===== src/rtl/mips_arb_pkg.sv =====
// Shared types and constants for the fetch/MEM memory-port arbiter.
package mips_arb_pkg;

    localparam int MEM_ARB_DATA_W = 32;
    localparam int MEM_ARB_BE_W   = 4;

    // Arbiter sequencer states: one access outstanding at a time
    typedef enum logic [1:0] {
        IDLE   = 2'd0,
        BUSY_F = 2'd1,
        BUSY_M = 2'd2
    } arb_state_t;

    // Grant selection made in IDLE
    typedef enum logic [1:0] {
        GNT_NONE = 2'd0,
        GNT_F    = 2'd1,
        GNT_M    = 2'd2
    } arb_gnt_t;

    // MEM wins ties unless it has used up its run while fetch waited
    function automatic arb_gnt_t arb_pick(input logic f_req,
                                          input logic m_req,
                                          input logic run_full);
        if (m_req && (!f_req || !run_full)) return GNT_M;
        if (f_req) return GNT_F;
        return GNT_NONE;
    endfunction

endpackage


===== src/rtl/arb_stall_counter.sv =====
// 32-bit saturating event counter with enable, used for stall statistics.
module arb_stall_counter
    import mips_arb_pkg::*;
(
    input  logic                      clk,
    input  logic                      rst_n,
    input  logic                      en,
    output logic [MEM_ARB_DATA_W-1:0] count
);

    // Count enabled cycles, sticking at all-ones
    always_ff @(posedge clk or negedge rst_n) begin
        if (!rst_n) begin
            count <= '0;
        end else if (en && (count != '1)) begin
            count <= count + 1'b1;
        end
    end

endmodule


===== src/rtl/mem_port_arbiter.sv =====
// Shares one single-port synchronous RAM between fetch (F) and MEM stages.
// MEM has priority; a run counter hands the port to a waiting fetch after
// MAX_MEM_RUN consecutive MEM grants. Each access holds the port for
// MEM_LAT+2 cycles: grant, RAM strobe, wait, completion.
// Optional stall counters are built when MEM_ARB_PERF_CNT_EN is defined.
module mem_port_arbiter
    import mips_arb_pkg::*;
#(
    parameter int MEM_LAT     = 2,
    parameter int MAX_MEM_RUN = 4
) (
    input  logic                      SYS_clk,
    input  logic                      SYS_reset_n,

    input  logic                      F_req,
    input  logic [MEM_ARB_DATA_W-1:0] F_addr,
    output logic [MEM_ARB_DATA_W-1:0] F_rdata,
    output logic                      F_valid,
    output logic                      F_stall,

    input  logic                      MEM_req,
    input  logic                      MEM_we,
    input  logic [MEM_ARB_DATA_W-1:0] MEM_addr,
    input  logic [MEM_ARB_DATA_W-1:0] MEM_wdata,
    input  logic [MEM_ARB_BE_W-1:0]   MEM_be,
    output logic [MEM_ARB_DATA_W-1:0] MEM_rdata,
    output logic                      MEM_valid,
    output logic                      MEM_stall,

    output logic                      RAM_en,
    output logic                      RAM_we,
    output logic [MEM_ARB_DATA_W-1:0] RAM_addr,
    output logic [MEM_ARB_DATA_W-1:0] RAM_wdata,
    output logic [MEM_ARB_BE_W-1:0]   RAM_be,
    input  logic [MEM_ARB_DATA_W-1:0] RAM_rdata,

    output logic [MEM_ARB_DATA_W-1:0] ARB_f_stall_cnt,
    output logic [MEM_ARB_DATA_W-1:0] ARB_mem_stall_cnt
);

    localparam logic [2:0] LAT_LOAD = 3'(MEM_LAT);
    localparam logic [3:0] RUN_MAX  = 4'(MAX_MEM_RUN);

    arb_state_t state;
    arb_state_t state_nxt;
    arb_gnt_t   gnt;
    logic [2:0] lat_cnt;
    logic [3:0] run_cnt;
    logic       acc_we;
    logic       done;

    assign done = (lat_cnt == 3'd0);

    // State register
    always_ff @(posedge SYS_clk or negedge SYS_reset_n) begin
        if (!SYS_reset_n) begin
            state <= IDLE;
        end else begin
            state <= state_nxt;
        end
    end

    // Next-state and grant decision
    always_comb begin
        state_nxt = state;
        gnt       = GNT_NONE;
        case (state)
            IDLE: begin
                gnt = arb_pick(F_req, MEM_req, run_cnt == RUN_MAX);
                if (gnt == GNT_F) state_nxt = BUSY_F;
                else if (gnt == GNT_M) state_nxt = BUSY_M;
            end
            BUSY_F, BUSY_M: begin
                if (done) state_nxt = IDLE;
            end
            default: state_nxt = IDLE;
        endcase
    end

    // Completion pulses; read data is passed straight through on the completion cycle
    always_comb begin
        F_valid   = (state == BUSY_F) && done;
        MEM_valid = (state == BUSY_M) && done;
        F_rdata   = F_valid ? RAM_rdata : '0;
        MEM_rdata = (MEM_valid && !acc_we) ? RAM_rdata : '0;
    end

    assign F_stall   = F_req & ~F_valid;
    assign MEM_stall = MEM_req & ~MEM_valid;

    // Capture the granted request and drive the one-cycle RAM strobe
    always_ff @(posedge SYS_clk or negedge SYS_reset_n) begin
        if (!SYS_reset_n) begin
            RAM_en    <= 1'b0;
            RAM_we    <= 1'b0;
            RAM_addr  <= '0;
            RAM_wdata <= '0;
            RAM_be    <= '0;
            acc_we    <= 1'b0;
        end else begin
            RAM_en <= (gnt != GNT_NONE);
            RAM_we <= (gnt == GNT_M) && MEM_we;
            if (gnt == GNT_M) begin
                RAM_addr  <= MEM_addr;
                RAM_wdata <= MEM_wdata;
                RAM_be    <= MEM_be;
                acc_we    <= MEM_we;
            end else if (gnt == GNT_F) begin
                RAM_addr  <= F_addr;
                acc_we    <= 1'b0;
            end
        end
    end

    // Latency countdown and MEM run length tracking
    always_ff @(posedge SYS_clk or negedge SYS_reset_n) begin
        if (!SYS_reset_n) begin
            lat_cnt <= '0;
            run_cnt <= '0;
        end else begin
            if (gnt != GNT_NONE) begin
                lat_cnt <= LAT_LOAD;
            end else if ((state != IDLE) && !done) begin
                lat_cnt <= lat_cnt - 1'b1;
            end
            if (gnt == GNT_F) begin
                run_cnt <= '0;
            end else if (gnt == GNT_M) begin
                run_cnt <= F_req ? (run_cnt + 1'b1) : 4'd0;
            end
        end
    end

`ifdef MEM_ARB_PERF_CNT_EN
    arb_stall_counter u_f_stall_cnt (
        .clk   (SYS_clk),
        .rst_n (SYS_reset_n),
        .en    (F_stall),
        .count (ARB_f_stall_cnt)
    );

    arb_stall_counter u_mem_stall_cnt (
        .clk   (SYS_clk),
        .rst_n (SYS_reset_n),
        .en    (MEM_stall),
        .count (ARB_mem_stall_cnt)
    );
`else
    assign ARB_f_stall_cnt   = '0;
    assign ARB_mem_stall_cnt = '0;
`endif

endmodule


===== config.mk =====
export PLATFORM = asap7
export DESIGN_NAME = mem_port_arbiter
export DESIGN_NICKNAME = d
export VERILOG_FILES = /design/src/rtl/mips_arb_pkg.sv /design/src/rtl/arb_stall_counter.sv /design/src/rtl/mem_port_arbiter.sv
export SDC_FILE = /design/constraint.sdc
export NUM_CORES = 1
export LEC_CHECK = 0
export ABC_AREA = 1
export ABC_CLOCK_PERIOD_IN_PS = 480
export BUFFER_PORTS_ARGS = -buffer_cell BUFx2_ASAP7_75t_R
export CAP_MARGIN = 5
export CORE_ASPECT_RATIO = 1.25
export CORE_MARGIN = 1
export CORE_UTILIZATION = 40
export CORNER = TC
export CTS_CLUSTER_DIAMETER = 50
export CTS_CLUSTER_SIZE = 20
export DETAILED_ROUTE_END_ITERATION = 10
export PLACE_DENSITY = 0.79
export SETUP_SLACK_MARGIN = 20.0
export SLEW_MARGIN = 5
export SYNTH_ARGS = -nofsm -noshare
export SYNTH_HDL_FRONTEND = slang
export SYNTH_SLANG_ARGS = --single-unit

===== constraint.sdc =====
# times in ps, capacitances in fF
create_clock -name SYS_clk -period 480 [get_ports SYS_clk]
set_input_delay 24 -clock SYS_clk [delete_from_list [all_inputs] [get_ports SYS_clk]]
set_output_delay 24 -clock SYS_clk [all_outputs]
set_load 10 [all_outputs]

# == Yosys cells after proc, flatten, opt, wreduce, memory -nomap -nowiden ==
# Cells that the tools add are included.
# op_classes
n_reduce_logical,19
mux,26
n_bitwise,4
n_eq_ne,9
add_sub_neg,2
# ops
op,n
$mux W32,4
$mux W2,9
$mux W4,3
$reduce_bool A2 Y1,4
$mux W1,7
$eq A2 B1 Y1 const B,3
$eq A2 B2 Y1 const B,3
$logic_and A1 B1 Y1,6
$mux W3,2
$add A4 B1 Y4 const B,1
$eq A4 B3 Y1 const B,1
$logic_not A1 Y1,4
$pmux W2 S2,1
$logic_not A3 Y1,1
$ne A3 B3 Y1 const B,1
$sub A3 B1 Y3 const B,1
$and A1 B1 Y1,2
$logic_not A2 Y1,1
$ne A2 B2 Y1 const B,1
$not A1 Y1,2
$reduce_and A2 Y1,1
$reduce_or A2 Y1,1
$logic_or A1 B1 Y1,1
# totals
reg_bits,80
output_inout_bits,202
word_cells,69
inputBits,137

# == Depth between registers and ports, before layout ==
# Gate-level depths: netlist (run 1).
# depth
ltp_word,15
mapped_depth,8
ltp_nobuf,6

# == Least setup slack after synthesis (run 1) ==
# Ideal clock, no wire load.
# synth_path
path_kind,flip-flop to output port
from,reg lat_cnt[0]
to,out MEM_rdata[23]
arrival_ps,264.5
t_required_ps,456.0
path_slack_ps,191.5
n_path_buf,2
stages_incl_launch_ff,7
cell_sequence,DFFASRHQNx1 > NAND2x1 > NOR2x1 > AND3x1 > BUFx2 > BUFx3 > AND3x1
# synth_via
elab_chain_len,4
# synth_rtl
item,line,text
start: declaration,mem_port_arbiter.sv:47,logic [2:0] lat_cnt;
start signal: assignment,mem_port_arbiter.sv:124,lat_cnt <= lat_cnt - 1'b1;
$logic_not A3 Y1,mem_port_arbiter.sv:52,assign done = (lat_cnt == 3'd0);
$logic_and A1 B1 Y1,mem_port_arbiter.sv:83,MEM_valid = (state == BUSY_M) && done;
net MEM_valid,mem_port_arbiter.sv:27,"output logic MEM_valid,"
$logic_and A1 B1 Y1,mem_port_arbiter.sv:85,MEM_rdata = (MEM_valid && !acc_we) ? RAM_rdata : '0;
$mux W32,mem_port_arbiter.sv:85,
end: declaration,mem_port_arbiter.sv:26,"output logic [MEM_ARB_DATA_W-1:0] MEM_rdata,"
# The timed path passes the listed nets, and every way through them passes these cells.

# == Worst setup path in the final report (run 1) ==
# layout_path
from,reg lat_cnt[0]
to,out F_rdata[28]
# layout_via
elab_chain_len,3
# layout_rtl
item,line,text
$logic_not A3 Y1,mem_port_arbiter.sv:52,
$logic_and A1 B1 Y1,mem_port_arbiter.sv:82,F_valid = (state == BUSY_F) && done;
$mux W32,mem_port_arbiter.sv:84,F_rdata = F_valid ? RAM_rdata : '0;
end: declaration,mem_port_arbiter.sv:17,"output logic [MEM_ARB_DATA_W-1:0] F_rdata,"
# No other way between the ends.

==> results of run 1 <==
[cells in the mapped netlist]
| master | instances | area [µm²] |
|---|---|---|
| AND2x2 | 32 | 2.80 |
| AND3x1 | 73 | 6.39 |
| AND3x4 | 1 | 0.204 |
| AO21x1 | 40 | 3.50 |
| AOI21x1 | 35 | 4.08 |
| BUFx12f | 2 | 0.525 |
| BUFx2 | 91 | 6.63 |
| BUFx3 | 9 | 0.787 |
| BUFx4f | 1 | 0.117 |
| BUFx6f | 4 | 0.583 |
| DFFASRHQNx1 | 80 | 30.3 |
| INVx1 | 145 | 6.34 |
| INVx2 | 1 | 0.0583 |
| NAND2x1 | 42 | 3.67 |
| NAND2x2 | 1 | 0.146 |
| NAND3x1 | 34 | 5.45 |
| NOR2x1 | 21 | 1.84 |
| NOR2x2 | 20 | 2.92 |
| OA21x2 | 1 | 0.102 |
| OAI21x1 | 37 | 4.32 |
| OR2x2 | 1 | 0.0875 |
| OR3x1 | 3 | 0.262 |
| TIEHIx1 | 1 | 0.0437 |
| TIELOx1 | 1 | 0.0437 |
| XOR2x2 | 1 | 0.160 |
[cell families after synthesis]
kind of cell	Yosys count
buf+inv	253
simple gates	228
other cells	2
xor+xnor	1
compound gates	113
flops	80
[report_power, final]
group          internal, mW  switching (mW)
logic                 0.317           0.826
registers             0.327          0.0425
clock network        0.0439          0.0830
total                 0.688           0.951
[path summary, 6_finish.rpt]
kind,from,to,slack (ps),cells after the start
worst max register to register,state[1],RAM_addr[26],113,7
worst max-delay path,lat_cnt[0],F_rdata[28],61,5
max in group asynchronous,SYS_reset_n,RAM_addr[19],340,3
worst min register to register,RAM_wdata[22],RAM_wdata[22],68,2
worst min-delay path,SYS_reset_n,RAM_addr[17],-4,2
min in group SYS_clk,MEM_be[2],RAM_be[2],4,4
[metrics by stage]
step | utilization [%] | instances | power, mW
global route | 57.9 | 1257 | 1.69
finish | 57.9 | 1257 | 1.64
global placement | 52.1 | 1113 | 1.47
detailed placement | 52.1 | 1113 | 1.48
CTS | 57.1 | 1235 | 1.64
floorplan | - | 819 | 1.32
[flip-flops by register name (all words and copies together) (netlist names)]
signal / flops
RAM_addr: 32
RAM_be: 4
RAM_en: 1
RAM_wdata: 32
RAM_we: 1
acc_we: 1
lat_cnt: 3
run_cnt: 4
state: 2
[layout make-up]
cell class | count | area, µm²
fillers | 994 | 83.6
repair buffers | 413 | 30.4
tie cells | 144 | 6.30
clock inverters | 7 | 1.39
well taps | 116 | 3.38
clock buffers | 9 | 0.919
flip-flops and latches | 80 | 30.3
multi-input cells | 342 | 35.9
inverters | 146 | 6.43
[routing by layer]
layer | vias to the layer above | track usage [%] | share of wire (%)
M1 | 2777 | - | -
M2 | 3543 | 18.3 | 31
M3 | 563 | 18.8 | 48
M4 | 187 | 4.09 | 13
M5 | 4 | 4.71 | 7.7
M6 | 0 | 0 | 0
M7 | - | 0 | 0
==> impl_metrics.json, run 1 <==
{
  "vias": 7074,
  "layout_commonest_cell": "BUFx2",
  "synth_fa_ha_area_share_pct": 0,
  "synth_comb_area_leader": "simple AND/OR/NAND/NOR gates",
  "path_cells": "NAND2x1 > NOR2x1 > AND3x1 > AND2x2 > BUFx2",
  "first_pass_iters": 3,
  "nets": 1273,
  "fp.coreArea_um2": 199,
  "hold_buffers": 106,
  "grt_usage_pct": 9.33,
  "fin_hold_ws_ps": -4.44,
  "area.growth.synth_to_final_pct": 41.4,
  "num_rows": 58,
  "overflow": 0,
  "wl_mm": 2.10,
  "setup_ws_ps": 61.4,
  "hold_violations": 3,
  "crit_path_max_incr_delay_ps": 113,
  "ir_worst_vdd_mv": 3.71,
  "ys_warn_count": 1,
  "hp-class": "input port to async pin",
  "cts_tree": "done",
  "wl_per_cell_um": 1.67,
  "first_iter_violations": 107,
  "wl_m2_um": 646,
  "cpLargestDelayFamily": "simple AND/OR/NAND/NOR gates",
  "synth-simple-area-share_pct": 29.2,
  "cts_buffers": 9,
  "die_h_um": 17.9,
  "cts_buffer_depth": 2,
  "ant_nets": 0,
  "die-area_um2": 265,
  "drv_slew": 0,
  "routed_via_density": 5.63,
  "route.detailed.drc": 0,
  "worst_clock_skew_ps": 4.65,
  "synth_xor_area_share_pct": 0.197,
  "cts_setup_buffers": 0,
  "syn-instance-count": 677,
  "diodes": 0,
  "clock-sinks": 80,
  "crit_type": "flip-flop to output port",
  "setup_viol": 0,
  "worstPathRequired_ps": 456,
  "place_ws_ps": 141,
  "cp_num_buf_inv": 1,
  "crit_arrival_ps": 395,
  "clk_latency_ps": 66,
  "drive_gt1_share_pct": 42.8,
  "dr_wl_m3_mm": 1.01,
  "grt_pass1_wl_mm": 3.19,
  "max_freq_mhz": 2390,
  "synth-compound-area-share_pct": 14.7,
  "io_pins": 339,
  "route.m4.wl_um": 281,
  "h-tree-depth": 3,
  "path_clk_slew_ps": 29,
  "violations": "negative hold slack",
  "leakage_nw": 81.5,
  "cts-root-buf": "BUFx4",
  "crit_fanout": 34,
  "critPathSlowestCell": "AND3x1",
  "pwr_density_cell_nw_per_um2": 14200,
  "avgSynthCellArea_um2": 0.120,
  "dpl-instance-area_um2": 103,
  "yosysSeqAreaShare_pct": 37.3,
  "status": "finished, violations left",
  "fin_area_um2": 115,
  "start_kind": "flip-flop",
  "slew_headroom_pct": 26.3,
  "synth_area_um2": 81.4,
  "drv_cap": 0,
  "numPortBuffers": 274,
  "dp_hpwl_mm": 1.54,
  "grt_max_degree": 53,
  "yosysUniqueCellTypes": 25,
  "rsz0062_at_grt": "false",
  "gp_congestion": 0.552,
  "tns_ps": 0,
  "tightestPinTransition_ps": 236,
  "fp.dieW_um": 14.8,
  "first_global_vias": 6874,
  "start_util_pct": 41.0,
  "post_cts_resized": 0,
  "final_cell_mix": "402 x BUFx2, 144 x INVx1, 80 x DFFASRHQNx1, 80 x TIEHIx1, 73 x AND3x1",
  "end_kind": "output port",
  "synth-seq-cells": 80,
  "finalCritPeriodShare_pct": 87.2,
  "period_minus_slack_ps": 419
}
Note: power is estimated with default switching activity, not from simulation.
==> run 2, diff against run 1 <==
--- a/config.mk
+++ b/config.mk
@@ -9,13 +9,13 @@
 export ABC_CLOCK_PERIOD_IN_PS = 480
 export BUFFER_PORTS_ARGS = -buffer_cell BUFx2_ASAP7_75t_R
 export CAP_MARGIN = 5
-export CORE_ASPECT_RATIO = 1.25
 export CORE_MARGIN = 1
 export CORE_UTILIZATION = 40
 export CORNER = TC
 export CTS_CLUSTER_DIAMETER = 50
 export CTS_CLUSTER_SIZE = 20
 export DETAILED_ROUTE_END_ITERATION = 10
+export GPL_ROUTABILITY_DRIVEN = 0
 export PLACE_DENSITY = 0.79
 export SETUP_SLACK_MARGIN = 20.0
 export SLEW_MARGIN = 5
==> impl_metrics.json, run 2 (synthesis gave the netlist of run 1 again) <==
{
  "dr_wl_m3_um": 986,
  "dp_cells": 1100,
  "finalCritPeriodShare_pct": 84.1,
  "clk_latency_ps": 66,
  "p_int_mw": 0.685,
  "route.detailed.drc": 0,
  "final_util_pct": 56.9,
  "start_kind": "flip-flop",
  "hp-class": "input port to flip-flop",
  "first_pass_iters": 3,
  "period_minus_slack_ps": 404,
  "io_pins": 339,
  "crit_fanout": 34,
  "tightestPinTransition_ps": 232,
  "route.m4.wl_um": 255,
  "power_frac_seq_pct": 22.6,
  "dp_hpwl_mm": 1.54,
  "leakage_nw": 80.5,
  "ir_worst_vdd_mv": 4.53,
  "setup_viol": 0,
  "switchingPower_mw": 0.947,
  "crit_type": "flip-flop to output port",
  "tns_ps": 0,
  "hold_violations": 0,
  "h-tree-depth": 3,
  "finalPower_mw": 1.63,
  "drv_cap": 0,
  "worstPathRequired_ps": 456,
  "die-area_um2": 265,
  "cts_buffer_depth": 2,
  "grt_usage_pct": 9.17,
  "worst_clock_skew_ps": 4.54,
  "first_iter_violations": 127,
  "reg.largest.list": "RAM_addr x32, RAM_wdata x32",
  "drv_slew": 0,
  "fin_cells": 1233,
  "drive_gt1_share_pct": 42.2,
  "nets": 1261,
  "fp.coreArea_um2": 199,
  "num_rows": 52,
  "switching_share_pct": 58.0,
  "vias": 6984,
  "rsz0062_at_grt": "false",
  "grt_pass1_wl_mm": 3.14,
  "use_m2_pct": 17.8,
  "cts_tree": "done",
  "grtUsagem4_pct": 4.00,
  "p_comb_share_pct": 70.0,
  "overflow": 0,
  "numPortBuffers": 274,
  "post_cts_resized": 0,
  "final_cell_mix": "391 x BUFx2, 144 x INVx1, 80 x DFFASRHQNx1, 80 x TIEHIx1, 73 x AND3x1",
  "layout_commonest_cell": "BUFx2",
  "busiest_layer": "M3",
  "max_freq_mhz": 2480,
  "routed_via_density": 5.66,
  "wl_per_cell_um": 1.69,
  "clock-sinks": 80,
  "cts_buffers": 9,
  "crit_arrival_ps": 380,
  "area.growth.synth_to_final_pct": 39.3,
  "wl_m2_um": 661,
  "slew_headroom_pct": 27.6,
  "grt_max_degree": 72,
  "diodes": 0,
  "die_h_um": 16.3,
  "status": "finished clean",
  "use_m3_pct": 18.6,
  "ant_nets": 0,
  "wl_mm": 2.09,
  "end_kind": "output port",
  "pwr_density_cell_nw_per_um2": 14400,
  "start_util_pct": 40.8,
  "path_clk_slew_ps": 29,
  "first_global_vias": 6716,
  "clock_power_share_pct": 7.4,
  "cts-root-buf": "BUFx4",
  "n_fill_cell": 1049,
  "fp.dieW_um": 16.3
}
run 2: cell types whose count changed in the layout (fill, tap and decap cells not counted), sizes merged:
cell,delta
BUF,-12
CKINVDC,-2
INV,+2
run 2: cell type report:
class	instances	area, µm²	area share, %
clock buffers	9	0.919	0.810
clock inverters	7	0.889	0.784
inverters	146	6.43	5.67
multi-input cells	342	35.9	31.7
flip-flops and latches	80	30.3	26.7
well taps	104	3.03	2.67
tie cells	144	6.30	5.56
repair buffers	401	29.6	26.1
run 2: metal layers:
metal | part of all wire [%] | up-vias
M3 | 47 | 509
M1 | - | 2753
M4 | 12 | 186
M2 | 32 | 3536
M6 | 0 | 0
M5 | 8.7 | 0
M7 | 0 | -
run 2: worst paths after layout:
kind | from | endpoint | slack [ps] | cells after the start
max | lat_cnt[0] | F_rdata[27] | 76 | 5
min | MEM_wdata[11] | RAM_wdata[11] | 4 | 4
max reg2reg | state[1] | RAM_wdata[26] | 137 | 5
min reg2reg | RAM_be[3] | RAM_be[3] | 69 | 2
max in group asynchronous | SYS_reset_n | RAM_wdata[2] | 315 | 3
min in group asynchronous | SYS_reset_n | RAM_wdata[27] | 4 | 2
run 2: per-stage QoR:
| stage | hold WS [ps] | area (µm²) | setup WS, ps |
|---|---|---|---|
| 4_1_cts | 0.697 | 112 | 75.3 |
| 3_5_place_dp | 55.8 | 103 | 142 |
| 5_1_grt | 0.104 | 113 | 57.7 |
| 3_3_place_gp | 55.3 | 103 | 150 |
| 2_1_floorplan | 2.84 | 87.6 | 192 |
| 6_report | 3.71 | 113 | 76.4 |
run 2: power by group through the flow:
| stage | registers (mW) | clock network, mW | logic [mW] |
|---|---|---|---|
| after CTS | 0.370 | 0.122 | 1.14 |
| after detailed placement | 0.376 | 0 | 1.10 |
| after global placement | 0.374 | 0 | 1.10 |
| after floorplan | 0.364 | 0 | 0.960 |
| final | 0.369 | 0.121 | 1.14 |
| after global routing | 0.374 | 0.129 | 1.18 |
run 2: what timing repair did:
action                                  4_1_cts  5_1_grt
hold endpoints to repair                     79       14
hold buffers                                103       14
endpoints found under the setup margin        0        0
setup buffers                                 0        0
run 2: worst max-delay path: stages, from the launching register on:
cell and delay [ps]:
DFFASRHQNx1 74, NAND2x1 18, NOR2x1 21, AND3x1 112
AND2x2 46, BUFx2 38
==> run 3, diff against run 2 <==
--- a/config.mk
+++ b/config.mk
@@ -6,7 +6,7 @@
 export NUM_CORES = 1
 export LEC_CHECK = 0
 export ABC_AREA = 1
-export ABC_CLOCK_PERIOD_IN_PS = 480
+export ABC_CLOCK_PERIOD_IN_PS = 410
 export BUFFER_PORTS_ARGS = -buffer_cell BUFx2_ASAP7_75t_R
 export CAP_MARGIN = 5
 export CORE_MARGIN = 1
==> constraint.sdc (replaced) <==
# times in ps, capacitances in fF
create_clock -name SYS_clk -period 410 [get_ports SYS_clk]
set_input_delay 20.5 -clock SYS_clk [delete_from_list [all_inputs] [get_ports SYS_clk]]
set_output_delay 20.5 -clock SYS_clk [all_outputs]
set_load 10 [all_outputs]
==> impl_metrics.json, run 3 (synthesis gave the netlist of run 1 again) <==
{
  "status": "finished clean",
  "vias": 7061,
  "grt_usage_pct": 9.47,
  "grt_pass1_wl_mm": 3.29,
  "r2r_start": "run_cnt[0]",
  "r2r_slack_ps": 88,
  "period_minus_slack_ps": 364,
  "hold_violations": 0,
  "tns_ps": 0,
  "final_cell_mix": "415 x BUFx2, 144 x INVx1, 80 x DFFASRHQNx1, 80 x TIEHIx1, 72 x AND3x1",
  "setup_viol": 0,
  "start_kind": "flip-flop",
  "dr_wl_m3_mm": 1.03,
  "area.growth.synth_to_final_pct": 42.2,
  "wl_m2_um": 658,
  "max_freq_mhz": 2750,
  "crit_path_max_incr_delay_ps": 75,
  "reg.largest.list": "RAM_addr x32, RAM_wdata x32",
  "cts_setup_buffers": 0,
  "overflow": 0,
  "place_ws_ps": 97.4,
  "h-tree-depth": 3,
  "setup_ws_ps": 46.3,
  "num_rows": 52,
  "rsz0062_at_grt": "false",
  "ir_worst_vdd_mv": 5.70,
  "pwr_density_cell_nw_per_um2": 16600,
  "nets": 1286,
  "slew_headroom_pct": 34.7,
  "worst_clock_skew_ps": 4.47,
  "dpl-instance-area_um2": 103,
  "top_layer": "M5",
  "fin_cells": 1258,
  "end_kind": "output port",
  "fp.coreArea_um2": 199,
  "wl_mm": 2.08,
  "start_util_pct": 40.8,
  "cts_buffers": 9,
  "crit_fanout": 18,
  "finalCritPeriodShare_pct": 88.7,
  "startpoint": "lat_cnt[0]",
  "first_global_vias": 7103,
  "io_pins": 339,
  "tightestPinTransition_ps": 209,
  "leakage_nw": 82.9,
  "path_clk_slew_ps": 29,
  "drv_cap": 0,
  "crit_arrival_ps": 343,
  "clock-sinks": 80,
  "routed_via_density": 5.61,
  "dp_hpwl_mm": 1.54,
  "crit_type": "flip-flop to output port",
  "first_pass_iters": 4,
  "r2r_cells": 8,
  "route.detailed.drc": 0,
  "grt_max_degree": 81,
  "diodes": 0,
  "path_cells": "NAND2x1 > NOR2x1 > AND3x2 > BUFx3 > AND2x2 > BUFx2",
  "clk_latency_ps": 65,
  "cts_buffer_depth": 2,
  "die-area_um2": 265,
  "hp-class": "input port to flip-flop",
  "critPathSlowestCell": "DFFASRHQNx1",
  "cts-root-buf": "BUFx4",
  "fp.dieW_um": 16.3,
  "layout_commonest_cell": "BUFx2",
  "dp_cells": 1101,
  "first_iter_violations": 116,
  "worstReg2RegEnd": "RAM_addr[29]",
  "drive_gt1_share_pct": 43.5,
  "ant_nets": 0,
  "fin_area_um2": 116,
  "die_h_um": 16.3,
  "critPathCapture": "F_rdata[3]",
  "drv_slew": 0,
  "cts_tree": "done",
  "numPortBuffers": 274,
  "finalPower_mw": 1.92,
  "worstPathRequired_ps": 390,
  "route.m4.wl_um": 235,
  "wl_per_cell_um": 1.66
}
run 3: power breakdown:
part / switching [mW] / internal (mW)
Clock: 0.0963 / 0.0519
Sequential: 0.0503 / 0.383
Combinational: 0.967 / 0.374
Total: 1.11 / 0.809
run 3: worst min-delay path by stage:
stage                   from       endpoint  slack [ps]  cells past startpoint
6_report        MEM_addr[10]   RAM_addr[10]           4                      6
5_1_grt         MEM_addr[21]   RAM_addr[21]        0.08                      6
4_1_cts        MEM_wdata[30]  RAM_wdata[30]        0.02                      4
3_5_place_dp          MEM_we         RAM_we          52                      2
3_3_place_gp          MEM_we         RAM_we          52                      2
2_1_floorplan    SYS_reset_n    RAM_addr[0]        -0.7                      0
run 3: per-stage QoR:
stage          utilization [%]  hold WS (ps)
6_report                  58.0          3.81
2_1_floorplan                -        -0.663
3_3_place_gp              51.8          51.7
5_1_grt                   58.0        0.0841
4_1_cts                   57.9        0.0248
3_5_place_dp              51.8          51.8
run 3: layer usage:
layer | vias to the layer above | GRT usage (%)
M7 | - | 0
M6 | 0 | 0
M5 | 0 | 4.46
M4 | 191 | 3.48
M3 | 526 | 20.2
M2 | 3541 | 18.0
M1 | 2803 | -
run 3: layout make-up:
type / instances / area [µm²]
clock buffers: 9 / 0.919
clock inverters: 7 / 1.21
fillers: 1031 / 83.7
inverters: 146 / 6.43
multi-input cells: 342 / 35.9
flip-flops and latches: 80 / 30.3
well taps: 104 / 3.03
tie cells: 144 / 6.30
repair buffers: 426 / 31.6
run 3: what timing repair did:
action	4_1_cts	5_1_grt
endpoints found under the hold margin	151	3
gates resized for setup	0	1
hold buffers	138	3
endpoints found under the setup margin	0	18
run 3: worst max-delay path: cells and delay by family, from the launching register on:
family | cells | cell delay, ps
simple gates | 4 | 121
buf+inv | 2 | 78
flops | 1 | 75
